===== config.mk =====
export PLATFORM = asap7
export DESIGN_NAME = ring_shift_ctrl
export DESIGN_NICKNAME = d
export VERILOG_FILES = /design/src/rtl/ring_shift_pkg.sv /design/src/rtl/ring_shift_shadow.sv /design/src/rtl/ring_shift_ctrl.sv
export SDC_FILE = /design/constraint.sdc
export NUM_CORES = 1
export LEC_CHECK = 0
export BUFFER_PORTS_ARGS = -buffer_cell BUFx2_ASAP7_75t_R
export CORE_ASPECT_RATIO = 0.6
export CORE_MARGIN = 2
export CORE_UTILIZATION = 55
export CORNER = BC
export CTS_BUF_LIST = BUFx4_ASAP7_75t_R BUFx8_ASAP7_75t_R
export CTS_CLUSTER_SIZE = 10
export DETAILED_ROUTE_END_ITERATION = 6
export MAX_ROUTING_LAYER = M5
export PLACE_DENSITY = 0.83
export SYNTH_ARGS = -nofsm -noshare
export SYNTH_HDL_FRONTEND = slang
export SYNTH_SLANG_ARGS = --single-unit
export TNS_END_PERCENT = 10

===== constraint.sdc =====
# times in ps, capacitances in fF
create_clock -name clk -period 270 [get_ports clk]
set_input_delay 27 -clock clk [delete_from_list [all_inputs] [get_ports clk]]
set_output_delay 27 -clock clk [all_outputs]
set_load 2 [all_outputs]

===== src/rtl/ring_shift_pkg.sv =====
// Shared definitions for the ring shifter sequencer.
//   state_e      : sequencer states (IDLE/LOAD/ROTATE/DONE)
//   RING_W       : shifter width
//   RING_RST_PAT : shifter/shadow reset contents (odd bits set)
//   rotl()       : rotate-left reference, count taken modulo RING_W
package ring_shift_pkg;

  typedef enum logic [1:0] {
    IDLE   = 2'd0,
    LOAD   = 2'd1,
    ROTATE = 2'd2,
    DONE   = 2'd3
  } state_e;

  localparam int unsigned        RING_W       = 8;
  localparam logic [RING_W-1:0]  RING_RST_PAT = 8'hAA;

  function automatic logic [RING_W-1:0] rotl(input logic [RING_W-1:0] v,
                                             input int unsigned        n);
    int unsigned s;
    s = n % RING_W;
    // s==0 makes the right shift vanish and the left shift return v unchanged
    return (v << s) | (v >> (RING_W - s));
  endfunction

endpackage


===== src/rtl/ring_shift_shadow.sv =====
// Shadow copy of the 8-bit ring shifter. Applies the same step the shifter
// takes on each sh_en cycle so the contents are available in parallel.
//   clk, rst : clock (rising edge), synchronous active-high reset
//   sh_en    : step this cycle
//   sh_load  : 1 = shift sh_in into bit 0, 0 = recirculate MSB into bit 0
//   sh_in    : serial data bit
//   sh_q     : shadow contents (resets to RST_PAT)
module ring_shift_shadow
  import ring_shift_pkg::*;
#(
  parameter int unsigned       WIDTH   = RING_W,
  parameter logic [WIDTH-1:0]  RST_PAT = RING_RST_PAT
) (
  input  logic             clk,
  input  logic             rst,
  input  logic             sh_en,
  input  logic             sh_load,
  input  logic             sh_in,
  output logic [WIDTH-1:0] sh_q
);

  logic [WIDTH-1:0] sh_d;

  always_comb begin
    sh_d = sh_q;
    if (sh_en) begin
      sh_d = {sh_q[WIDTH-2:0], (sh_load ? sh_in : sh_q[WIDTH-1])};
    end
  end

  always_ff @(posedge clk) begin
    if (rst) begin
      sh_q <= RST_PAT;
    end else begin
      sh_q <= sh_d;
    end
  end

endmodule


===== src/rtl/ring_shift_ctrl.sv =====
// Sequencer for the ring shifter: serially loads a pattern MSB-first, rotates
// it left rot_cnt steps, then pulses done. A shadow register tracks the
// shifter so the result is available in parallel.
//   clk, rst : clock (rising edge), synchronous active-high reset
//   start    : command strobe, accepted only while ready=1
//   pattern  : pattern to load, sampled on accept
//   rot_cnt  : rotate-left steps, sampled on accept
//   abort    : abandon the command in LOAD/ROTATE
//   ready    : idle and able to accept
//   sh_en    : shifter step enable
//   sh_load  : shifter load select (1 = sh_in, 0 = recirculate MSB)
//   sh_in    : serial data bit to the shifter
//   done     : one-cycle completion pulse
//   result   : shadow contents, valid with done, held until next accept
// Optional: define RING_SHIFT_CTRL_STAT_EN to add stat_cnt[15:0], a
// saturating count of completed commands.
module ring_shift_ctrl
  import ring_shift_pkg::*;
#(
  parameter int unsigned       WIDTH   = RING_W,
  parameter int unsigned       CNT_W   = 4,
  parameter logic [WIDTH-1:0]  RST_PAT = RING_RST_PAT
) (
  input  logic             clk,
  input  logic             rst,
  input  logic             start,
  input  logic [WIDTH-1:0] pattern,
  input  logic [CNT_W-1:0] rot_cnt,
  input  logic             abort,
  output logic             ready,
  output logic             sh_en,
  output logic             sh_load,
  output logic             sh_in,
  output logic             done,
  output logic [WIDTH-1:0] result
`ifdef RING_SHIFT_CTRL_STAT_EN
  ,
  output logic [15:0]      stat_cnt
`endif
);

  localparam int unsigned IDX_W = $clog2(WIDTH);

  state_e           state_q, state_d;
  logic [IDX_W-1:0] idx_q, idx_d;
  logic [CNT_W-1:0] cnt_q, cnt_d;
  logic [WIDTH-1:0] pat_q, pat_d;
  logic             ready_q, ready_d;
  logic             sh_en_q, sh_en_d;
  logic             sh_load_q, sh_load_d;
  logic             sh_in_q, sh_in_d;
  logic             done_q, done_d;

  // Outputs are registered from the current state, so each shifter step is
  // presented one cycle after the state that issues it. ready is held low
  // through the done pulse so done and ready never overlap.
  always_comb begin
    state_d   = state_q;
    idx_d     = idx_q;
    cnt_d     = cnt_q;
    pat_d     = pat_q;
    sh_en_d   = 1'b0;
    sh_load_d = 1'b0;
    sh_in_d   = 1'b0;
    done_d    = 1'b0;
    unique case (state_q)
      IDLE: begin
        if (start && ready_q) begin
          pat_d   = pattern;
          cnt_d   = rot_cnt;
          idx_d   = IDX_W'(WIDTH-1);
          state_d = LOAD;
        end
      end
      LOAD: begin
        if (abort) begin
          idx_d   = IDX_W'(WIDTH-1);
          cnt_d   = '0;
          state_d = IDLE;
        end else begin
          sh_en_d   = 1'b1;
          sh_load_d = 1'b1;
          sh_in_d   = pat_q[idx_q];
          idx_d     = idx_q - IDX_W'(1);
          if (idx_q == '0) begin
            idx_d   = IDX_W'(WIDTH-1);
            state_d = (cnt_q != '0) ? ROTATE : DONE;
          end
        end
      end
      ROTATE: begin
        if (abort) begin
          cnt_d   = '0;
          state_d = IDLE;
        end else begin
          sh_en_d = 1'b1;
          cnt_d   = cnt_q - CNT_W'(1);
          if (cnt_q == CNT_W'(1)) begin
            state_d = DONE;
          end
        end
      end
      DONE: begin
        done_d  = 1'b1;
        state_d = IDLE;
      end
      default: state_d = IDLE;
    endcase
    ready_d = (state_d == IDLE) && !done_d;
  end

  always_ff @(posedge clk) begin
    if (rst) begin
      state_q   <= IDLE;
      idx_q     <= IDX_W'(WIDTH-1);
      cnt_q     <= '0;
      pat_q     <= '0;
      ready_q   <= 1'b1;
      sh_en_q   <= 1'b0;
      sh_load_q <= 1'b0;
      sh_in_q   <= 1'b0;
      done_q    <= 1'b0;
    end else begin
      state_q   <= state_d;
      idx_q     <= idx_d;
      cnt_q     <= cnt_d;
      pat_q     <= pat_d;
      ready_q   <= ready_d;
      sh_en_q   <= sh_en_d;
      sh_load_q <= sh_load_d;
      sh_in_q   <= sh_in_d;
      done_q    <= done_d;
    end
  end

  assign ready   = ready_q;
  assign sh_en   = sh_en_q;
  assign sh_load = sh_load_q;
  assign sh_in   = sh_in_q;
  assign done    = done_q;

  ring_shift_shadow #(
    .WIDTH   (WIDTH),
    .RST_PAT (RST_PAT)
  ) u_shadow (
    .clk     (clk),
    .rst     (rst),
    .sh_en   (sh_en_q),
    .sh_load (sh_load_q),
    .sh_in   (sh_in_q),
    .sh_q    (result)
  );

`ifdef RING_SHIFT_CTRL_STAT_EN
  logic [15:0] stat_q, stat_d;

  always_comb begin
    stat_d = stat_q;
    if (done_d && (stat_q != '1)) begin
      stat_d = stat_q + 16'd1;
    end
  end

  always_ff @(posedge clk) begin
    if (rst) begin
      stat_q <= '0;
    end else begin
      stat_q <= stat_d;
    end
  end

  assign stat_cnt = stat_q;
`endif

endmodule


==> metrics.md, run 1 <==
| Metric | Value |
|---|---|
| Status | `completed` |
| Die footprint | `108 sq um` |
| Global route total overflow | `0` |
| Setup crit start kind | `register` |
| Fraction of layout cells with a size suffix above 1 | `0.390` |
| Worst-path maximum fanout | `16` |
| Die width | `12.2 um` |
| Average size of a mapped cell | `0.127 sq um` |
| Detailed placement HPWL | `328 um` |
| Fin Clk Skew | `2.01 ps` |
| # DRC | `0` |
| IO Pins | `29` |
| Layout area overhead | `14.2%` |
| Clk buf depth | `2` |
| Top cells by area, synth | `DFFHQNx1, OA211x2, NAND2x1` |
| Fin. Hold Viols | `0` |
| Worst setup EP type | `register` |
| Post-synth top cells | `DFFHQNx1, INVx1, NAND2x1, AND2x2, OA211x2` |
| Register-to-register setup slack | `between 70 and 80 ps` |
| TritonRoute pass-1 iters | `3` |
| Power, Total | `0.460 mW` |
| Min Tclk post-route | `197 ps` |
| Worst-Skew Late Latency | `about 40 ps` |
| Worst hold path type | `in -> reg` |
| Setup Fix Bufs, Post-CTS | `0` |
| H-tree levels | `2` |
| Fin nets | `around 220` |
| Final Slew Violations | `0` |
| DR vias/cell | `6.56` |
| CTS Buf Count | `5` |
| # setup viols final | `0` |
| Post-route cell area | `25.1 sq um` |
| WP data required | `about 300 ps` |
| CTS sink cnt | `30` |
| Pre-CTS setup slack | `approximately 70 ps` |
| Hold-fix buffers, CTS | `0` |
| Worst slew margin | `0.654` |
| Die Y | `8.90 um` |
| DP Cell Count | `roughly 230` |
| Largest net degree at the start of global routing | `24` |
| Final setup TNS | `0 ps` |
| ANT cells | `0` |
| DRT Wirelength | `418 um` |
| Synthesized flop and latch total | `30` |
| Syn Std Cell Area | `22.0 sq um` |
| VDD IR max | `3940 uV` |
| Synth warn | `1` |
| Cell Area, Placed | `around 24 sq um` |
| Ys flop type | `DFFHQNx1` |
| Slew @ Worst Pin | `around 110 ps` |
| Leak Pwr | `16.0 nW` |
| Post-CTS Resized | `0` |
| Post-Syn Nets | `roughly 190` |
| Mapped Cells | `173` |
| Period utilisation layout | `0.730` |
| Pwr Density | `18300 nW/um^2` |
| WHS | `0.956 ps` |
| Post-synth top area share | `0.398` |
| Final Wtd Congestion | `approximately 0.66` |
| Clock transition at path regs | `14 ps` |
| Post-Layout Cell Count | `roughly 230` |
| Core area | `37.2 sq um` |
| CTS tree | `built` |
| Total GRT Usage | `0.0649` |
| Most common cell in the netlist | `DFFHQNx1` |
| Root Buffer | `BUFx4` |
| FFs w/ async S/R, synth | `0` |
| Number of port buffers | `28` |
| Drt initial violations | `107` |
| Final core utilization | `0.675` |
| Start-to-end type of the worst setup path | `reg -> reg` |
| F_max | `5.07 GHz` |
| Yosys cell types | `27` |
| Seq/Total Area, Yosys | `0.398` |
| Core Rows | `17` |
| Via count of the first global-routing pass | `1411` |
| CP Data Arrival Time | `230 ps` |
| Largest area contributor in the netlist | `DFFHQNx1` |
| First-pass GRT wire length | `685 um` |
| Detail Route Antenna Nets | `0` |
| Setup slack after layout | `72.8 ps` |
| Vias | `1535` |
| MaxCap Viol Count | `0` |
| Unrepaired setup endpoints after global routing | `false` |
| DR WL/cell | `about 1.8 um` |
| Starting Density | `0.591` |
## report_power, final
part / internal (mW) / leakage [nW] / switching, mW / total, mW
Clock: 0.0706 / 0.641 / 0.0579 / 0.128
Combinational: 0.0622 / 10.7 / 0.0536 / 0.116
Sequential: 0.195 / 4.60 / 0.0207 / 0.215
## final timing paths
| path | start | end | depth (start not counted) |
|---|---|---|---|
| worst max-delay path | state_q[1] | pat_q[5] | 4 |
| worst min-delay path | rst | cnt_q[3] | 2 |
| worst max register to register | state_q[1] | pat_q[5] | 4 |
| worst min register to register | u_shadow.sh_q[0] | u_shadow.sh_q[1] | 2 |
## final cells by class
cell class / instances / area (sq um)
flip-flops and latches: 30 / 8.75
clock inverters: 1 / 0.0583
inverters: 24 / 1.06
fillers: 207 / 12.1
multi-input cells: 110 / 11.4
clock buffers: 7 / 0.787
well taps: 34 / 0.991
repair buffers: 28 / 2.04
## worst max-delay path: stages, from the launching register on
cell      delay [ps]
DFFHQNx1          68
NAND2x1           21
OR3x1             58
NAND2x1           18
OA211x2           22
## flip-flops by register name, indices dropped and copies added, names as in the netlist, 2 cells and up
name,flops
state_q,2
u_shadow.sh_q,8
cnt_q,4
pat_q,8
idx_q,3
## kinds of logic after synthesis
| logic type | count (synthesis) | synth area share |
|---|---|---|
| DFF | 30 | 0.398 |
| and+or+nand+nor | 62 | 0.255 |
| buffers and inverters | 33 | 0.0829 |
| AOI/OAI and AO/OA | 44 | 0.234 |
| xor gates and xnor gates | 4 | 0.0298 |
## layer usage
layer  vias up  track usage  routed length [um]  part of all wire
M6           0            -                   0                 0
M1         637            -                   -                 -
M2         773        0.117                 168              0.40
M5           0       0.0179                  16             0.038
M3         103       0.0835                 181              0.43
M4          22       0.0263                  53              0.13
M7           -            -                   0                 0
## cell usage in the layout, fill, tap and decap left out, drive strengths merged, types with 3 or more instances in the layout
cell type	count
AND4	3
AO21	14
INV	25
AND2	16
NAND2	19
OA21	3
BUF	35
DFFHQN	30
OA211	15
AND3	8
OR4	3
AOI21	3
XNOR2	4
OR3	7
(Power assumes the default switching activity.)
==> inputs of run 2 (changes only) <==
Settings changed: ABC_AREA set to 1.
Clock period 270 ps to 190 ps, I/O delays scaled along.
==> metrics.md, run 2 <==
| Metric | Value |
|---|---|
| DRT Wirelength | `426 um (+1.9%)` |
| CP max stage delay | `58 ps (-10 ps)` |
| WP data required | `171 ps (-131 ps)` |
| Detail Route Antenna Nets | `0 (unchanged)` |
| Adder-Cell Fraction of Synth Area | `0 (unchanged)` |
| Die width | `12.3 um (+1.2%)` |
| Most common cell in the netlist | `DFFHQNx1` |
| Worst-path maximum fanout | `9 (-7)` |
| CP top delay family | `flip-flops` |
| Final setup TNS | `0 ps (unchanged)` |
| Period utilisation layout | `0.927` |
| CTS Buf Count | `5 (unchanged)` |
| CP Data Arrival Time | `157 ps (-73 ps)` |
| FFs w/ async S/R, synth | `0 (unchanged)` |
| Via count of the first global-routing pass | `1544 (+9.4%)` |
| Start-to-end type of the worst setup path | `reg -> out` |
| # setup viols final | `0 (unchanged)` |
| Min Tclk post-route | `176 ps` |
| Top cells by area, synth | `DFFHQNx1, AO21x1, NOR2x1` |
| Worst slew margin | `0.812 (+0.158)` |
| Fraction of layout cells with a size suffix above 1 | `0.356 (-0.0335)` |
| Crit-path cells | `INVx1, BUFx2` |
| Starting Density | `0.605 (+0.0139)` |
| Seq pwr share | `0.429 (-0.039)` |
| HP Start | `rot_cnt[2]` |
| DR vias/cell | `6.16 (-6.2%)` |
| Worst setup EP type | `output pin` |
| DRT M2 WL | `170 um (+1.2%)` |
| Post-synth top cells | `DFFHQNx1, INVx1, AO21x1, NOR2x1, AND2x2` |
| Number of port buffers | `28 (unchanged)` |
| Setup crit start kind | `register` |
| Vias | `1539 (+0.26%)` |
| ANT cells | `0 (unchanged)` |
| Fin Clk Skew | `2.28 ps (+0.263 ps)` |
| Clock transition at path regs | `15 ps (about the same)` |
| TritonRoute pass-1 iters | `2 (-1)` |
| Core area | `37.7 sq um (+1.3%)` |
| Layout area overhead | `15.5%` |
| XOR/XNOR share of the synthesized area | `0.0141 (-0.0158)` |
| Clk pwr share | `0.242 (-0.038)` |
| Seq/Total Area, Yosys | `0.384 (-0.0142)` |
| Ys flop type | `DFFHQNx1` |
| Fin. Hold Viols | `0 (unchanged)` |
| Clk buf depth | `2 (unchanged)` |
| First-pass GRT wire length | `695 um (+1.5%)` |
| Status | `completed` |
| Die footprint | `111 sq um (+2.3%)` |
| # DRC | `0 (unchanged)` |
| Unrepaired setup endpoints after global routing | `false` |
| M4 routed WL | `50 um (-5.7%)` |
| Most common cell after layout, fill and taps aside | `BUFx2` |
| Detailed placement HPWL | `344 um (+4.8%)` |
| # fillers | `192 (-7.2%)` |
| Total GRT Usage | `0.0655 (+0.000619)` |
| Sw frac | `0.354 (+0.0662)` |
| Largest area contributor in the netlist | `DFFHQNx1` |
| Area of the multi-input gates | `11.8 sq um (+3.1%)` |
| F_max | `5.68 GHz` |
| Pwr Density | `28500 nW/um^2 (+56%)` |
| DP Cell Count | `239 (+5.8%)` |
| Leak Pwr | `15.9 nW (-0.68%)` |
| Final Slew Violations | `0 (unchanged)` |
| Drt initial violations | `29 (-73%)` |
| Fin nets | `231 (+7.4%)` |
| Post-Syn Nets | `198 (+4.8%)` |
| H-tree levels | `2 (unchanged)` |
| DR WL/cell | `1.70 um (-4.6%)` |
| Largest net degree at the start of global routing | `17 (-29%)` |
| RR Startpoint | `state_q[0]` |
| Slew @ Worst Pin | `60.2 ps (-50.7 ps)` |
| M3 Routed Length | `177 um (-2.2%)` |
| Post-Layout Cell Count | `250 (+6.8%)` |
| Post-synthesis simple-gate area fraction | `0.229 (-0.0264)` |
| Storage element area | `8.75 sq um (unchanged)` |
| Comb pwr share | `0.329 (+0.077)` |
| Yosys cell types | `24 (-11%)` |
| Largest regs | `pat_q: 8 flops, u_shadow.sh_q: 8 flops, cnt_q: 4 flops` |
| Root Buffer | `BUFx4` |
| Buffers & Inverters on Critical Path | `2 (+2)` |
| Int Pwr | `0.485 mW (+48%)` |
| Slowest cell on the critical path | `DFFHQNx1` |
| Worst-Skew Late Latency | `42 ps (about the same)` |
| Worst hold path type | `in -> reg` |
| CTS tree | `built` |
| Largest family of logic cells by synthesized area | `compound AO/OA/AOI/OAI gates` |
| P_sw | `0.266 mW (+100%)` |
| Average size of a mapped cell | `0.125 sq um (-1.4%)` |
| VDD IR max | `6420 uV (+63%)` |
| IO Pins | `29 (unchanged)` |
| Critical Path Start | `sh_en` |
| Mapped Cells | `182 (+5.2%)` |
| CTS sink cnt | `30 (unchanged)` |
| Post-synth top area share | `0.384 (-0.0142)` |
| Global route total overflow | `0 (unchanged)` |
| Die Y | `8.99 um (+1.0%)` |
| Final Wtd Congestion | `0.636 (-3.9%)` |
| Syn Std Cell Area | `22.8 sq um (+3.7%)` |
| Commonest non-fill, non-tap cells in the layout | `BUFx2, DFFHQNx1, INVx1` |
| MaxCap Viol Count | `0 (unchanged)` |
| Synth warn | `1 (unchanged)` |
| Core Rows | `17 (unchanged)` |
| Synthesized flop and latch total | `30 (unchanged)` |
| Compound-cell area share of the yosys netlist | `0.273 (+0.0389)` |
run 2: changes by cell type in the layout (fill, tap and decap cells not counted), sizes merged, moves of 8 or more:
cell,before,now
OA21,3,11
NOR2,2,17
OAI21,1,12
OA211,15,0
AOI21,3,11
INV,25,33
run 2: area by class of cell:
cell class / count / area share
Clock inverter: 2 / 0.00553
Tap cell: 34 / 0.0376
Clock buffer: 6 / 0.0260
Multi-Input combinational cell: 112 / 0.447
Timing Repair Buffer: 35 / 0.0991
Sequential cell: 30 / 0.332
Inverter: 31 / 0.0531
run 2: worst paths after layout:
kind	slack, ps	end	cells past startpoint
worst max-delay path	14	sh_en	2
worst min-delay path	2	cnt_q[2]	4
worst max register to register	18	pat_q[6]	5
worst min register to register	46	u_shadow.sh_q[7]	2
run 2: kinds of logic (layout without fill, tap and decap cells):
| kind of cell | count (synthesis) | after routing |
|---|---|---|
| flip-flops | 30 | 30 |
| AND/OR/NAND/NOR | 53 | 53 |
| buffers and inverters | 40 | 74 |
| XOR/XNOR | 2 | 2 |
| AO/OA/AOI/OAI | 57 | 57 |
run 2: stage by stage:
step                      worst slack [ps]  hold slack, ps   util  cell area [sq um]  power [mW]
after CTS                             14.5            1.92  0.699               26.3       0.752
after global placement                22.8            36.0  0.671               25.3       0.569
final                                 13.9            2.49  0.699               26.3       0.751
after detailed placement              16.5            37.2  0.671               25.3       0.576
after floorplan                       35.5            22.8      -               22.8       0.550
after global routing                  9.24            2.03  0.699               26.3       0.771
run 2: per-layer routing:
layer / share of wire / track usage
M7: 0 / -
M6: 0 / -
M5: 0.066 / 0.0283
M4: 0.12 / 0.0315
M3: 0.42 / 0.0879
M2: 0.40 / 0.101
run 2: worst reg2reg max path, stage delays in order, from the launching register on:
cell      delay [ps]
DFFHQNx1          59
NAND2x2           28
NOR2x2            32
NOR2x1            18
AO21x1            15
AND2x4            14
run 2: power by group through the flow:
stage          logic (mW)  registers, mW  clock network (mW)
6_report            0.247          0.322               0.182
5_1_grt             0.256          0.324               0.190
4_1_cts             0.247          0.322               0.182
3_5_place_dp        0.245          0.331                   0
3_3_place_gp        0.240          0.330                   0
2_1_floorplan       0.233          0.317                   0
run 2: timing repair:
action	4_1_cts	5_1_grt
hold buffers	3	0
hold endpoints to repair	3	0
resized for setup	0	0
endpoints found under the setup margin	0	0
setup buffers	0	0
==> inputs of run 3 (changes only) <==
Settings changed: SETUP_SLACK_MARGIN set to 50.0.
Clock period 190 ps to 210 ps, I/O delays scaled along.
==> metrics.md, run 3 (synthesized netlist as in run 2, its figures left out) <==
| Metric | Value |
|---|---|
| Status | `completed` |
| F_max | `6.36 GHz` |
| Total GRT Usage | `0.0627 (-0.00281)` |
| Setup crit start kind | `register` |
| First-pass GRT wire length | `681 um (-2.0%)` |
| Clock transition at path regs | `15 ps (about the same)` |
| H-tree levels | `2 (unchanged)` |
| Slowest cell on the critical path | `DFFHQNx2` |
| Cell Area, Placed | `25.0 sq um (-1.0%)` |
| Worst-path maximum fanout | `9 (unchanged)` |
| M4 routed WL | `53 um (+6.0%)` |
| Leak Pwr | `16.5 nW (+3.7%)` |
| DRT Wirelength | `415 um (-2.6%)` |
| Layout area overhead | `16.6%` |
| Min Tclk post-route | `about 160 ps` |
| Die footprint | `111 sq um (unchanged)` |
| Period utilisation layout | `0.749` |
| Area of the multi-input gates | `11.8 sq um (unchanged)` |
| MaxCap Viol Count | `0 (unchanged)` |
| # DRC | `0 (unchanged)` |
| Starting Density | `0.605 (unchanged)` |
| DRT M2 WL | `156 um (-8.2%)` |
| Vias | `1593 (+3.5%)` |
| Uppermost routed layer | `M5` |
| WP data required | `189 ps (+18 ps)` |
| DR vias/cell | `6.35 (+3.1%)` |
| Worst slew margin | `0.670 (-0.142)` |
| Worst hold path type | `in -> reg` |
| CTS Buf Count | `5 (unchanged)` |
| Commonest non-fill, non-tap cells in the layout | `BUFx2, INVx1, DFFHQNx1` |
| Via count of the first global-routing pass | `1536 (-0.52%)` |
| Final Wtd Congestion | `0.638 (+0.27%)` |
| Pwr Density | `25600 nW/um^2 (-10%)` |
| Core Rows | `17 (unchanged)` |
| CP Data Arrival Time | `136 ps (-21 ps)` |
| Detail Route Antenna Nets | `0 (unchanged)` |
| Root Buffer | `BUFx4` |
| Largest net degree at the start of global routing | `19 (+2)` |
| Fin. Hold Viols | `0 (unchanged)` |
| # fillers | `185 (-3.6%)` |
| CTS sink cnt | `30 (unchanged)` |
| Setup slack after layout | `52.7 ps (+38.8 ps)` |
| CP max stage delay | `55 ps (-3 ps)` |
| Die width | `12.3 um (unchanged)` |
| Unrepaired setup endpoints after global routing | `true` |
| Die Y | `8.99 um (unchanged)` |
| Buffers & Inverters on Critical Path | `2 (unchanged)` |
| Detailed placement HPWL | `325 um (-5.5%)` |
| Storage element area | `8.79 sq um (+0.50%)` |
| Most common cell after layout, fill and taps aside | `BUFx2` |
| TritonRoute pass-1 iters | `4 (+2)` |
| Clk buf depth | `2 (unchanged)` |
| DR WL/cell | `1.65 um (-3.0%)` |
| Post-route cell area | `26.6 sq um (+0.89%)` |
| Fraction of layout cells with a size suffix above 1 | `0.378 (+0.0214)` |
| Global route total overflow | `0 (unchanged)` |
| Worst setup EP type | `output pin` |
| ANT cells | `0 (unchanged)` |
| Pre-CTS setup slack | `37.4 ps (+21.0 ps)` |
| CTS tree | `built` |
| Core area | `37.7 sq um (unchanged)` |
| Start-to-end type of the worst setup path | `reg -> out` |
| Final Slew Violations | `0 (unchanged)` |
| VDD IR max | `6000 uV (-6.5%)` |
| CP top delay family | `flip-flops` |
| Number of port buffers | `28 (unchanged)` |
| Crit-path cells | `INVx2, BUFx2` |
| M3 Routed Length | `183 um (+3.4%)` |
| Largest regs | `pat_q: 8 flops, u_shadow.sh_q: 8 flops, cnt_q: 4 flops` |
| IO Pins | `29 (unchanged)` |
| Drt initial violations | `11 (-62%)` |
| Fin Clk Skew | `2.46 ps (+0.185 ps)` |
| Slew @ Worst Pin | `106 ps (+45.5 ps)` |
| Fin nets | `233 (+0.87%)` |
| Worst-Skew Late Latency | `41 ps (about the same)` |
| # setup viols final | `0 (unchanged)` |
| Final setup TNS | `0 ps (unchanged)` |
==> run 3: worst paths after layout <==
kind	start	to	slack, ps	cells past startpoint
worst min register to register	u_shadow.sh_q[0]	u_shadow.sh_q[1]	46	2
worst max register to register	state_q[1]	idx_q[2]	55	6
worst max-delay path	sh_en	sh_en	53	2
worst min-delay path	rst	idx_q[0]	0.3	3
==> run 3: timing repair <==
item,CTS,global route
endpoints found under the setup margin,16,2
hold buffers,2,0
resized for setup,3,1
setup buffers,4,2
endpoints found under the hold margin,2,0
pin swaps,0,1
==> run 3: worst register-to-register path: stages, from the launching register on <==
cell      delay, ps
DFFHQNx2         51
BUFx6f           19
INVx1             9
NOR3x1           21
AND2x2           24
OA21x2           17
NAND2x1           7
==> run 3: layout make-up <==
cell class                 count  share of cell area
clock inverter                 1             0.00274
timing repair buffer          37               0.108
tap                           34              0.0373
multi-input combinational    112               0.443
sequential                    30               0.331
clock buffer                   6              0.0258
inverter                      31              0.0532
==> run 3: power by group <==
| part | leakage, nW | total, mW | switching [mW] | internal [mW] |
|---|---|---|---|---|
| registers | 4.75 | 0.290 | 0.0283 | 0.262 |
| clock network | 0.582 | 0.157 | 0.0763 | 0.0807 |
| logic | 11.1 | 0.234 | 0.132 | 0.102 |
| total | 16.5 | 0.682 | 0.237 | 0.445 |
==> run 3: layer usage <==
layer  vias up  GRT usage
M4          29     0.0308
M3         105     0.0859
M5           0     0.0191
M6           0          -
M2         817      0.101
M7           -          -
M1         642          -
==> run 3: through the flow <==
step	power, mW	instances	util	hold WS [ps]
after floorplan	0.497	182	-	24.8
after global placement	0.513	236	0.664	38.0
after detailed placement	0.519	236	0.664	39.1
after CTS	0.677	249	0.700	0.475
after global routing	0.699	251	0.705	1.15
final	0.682	251	0.705	0.315
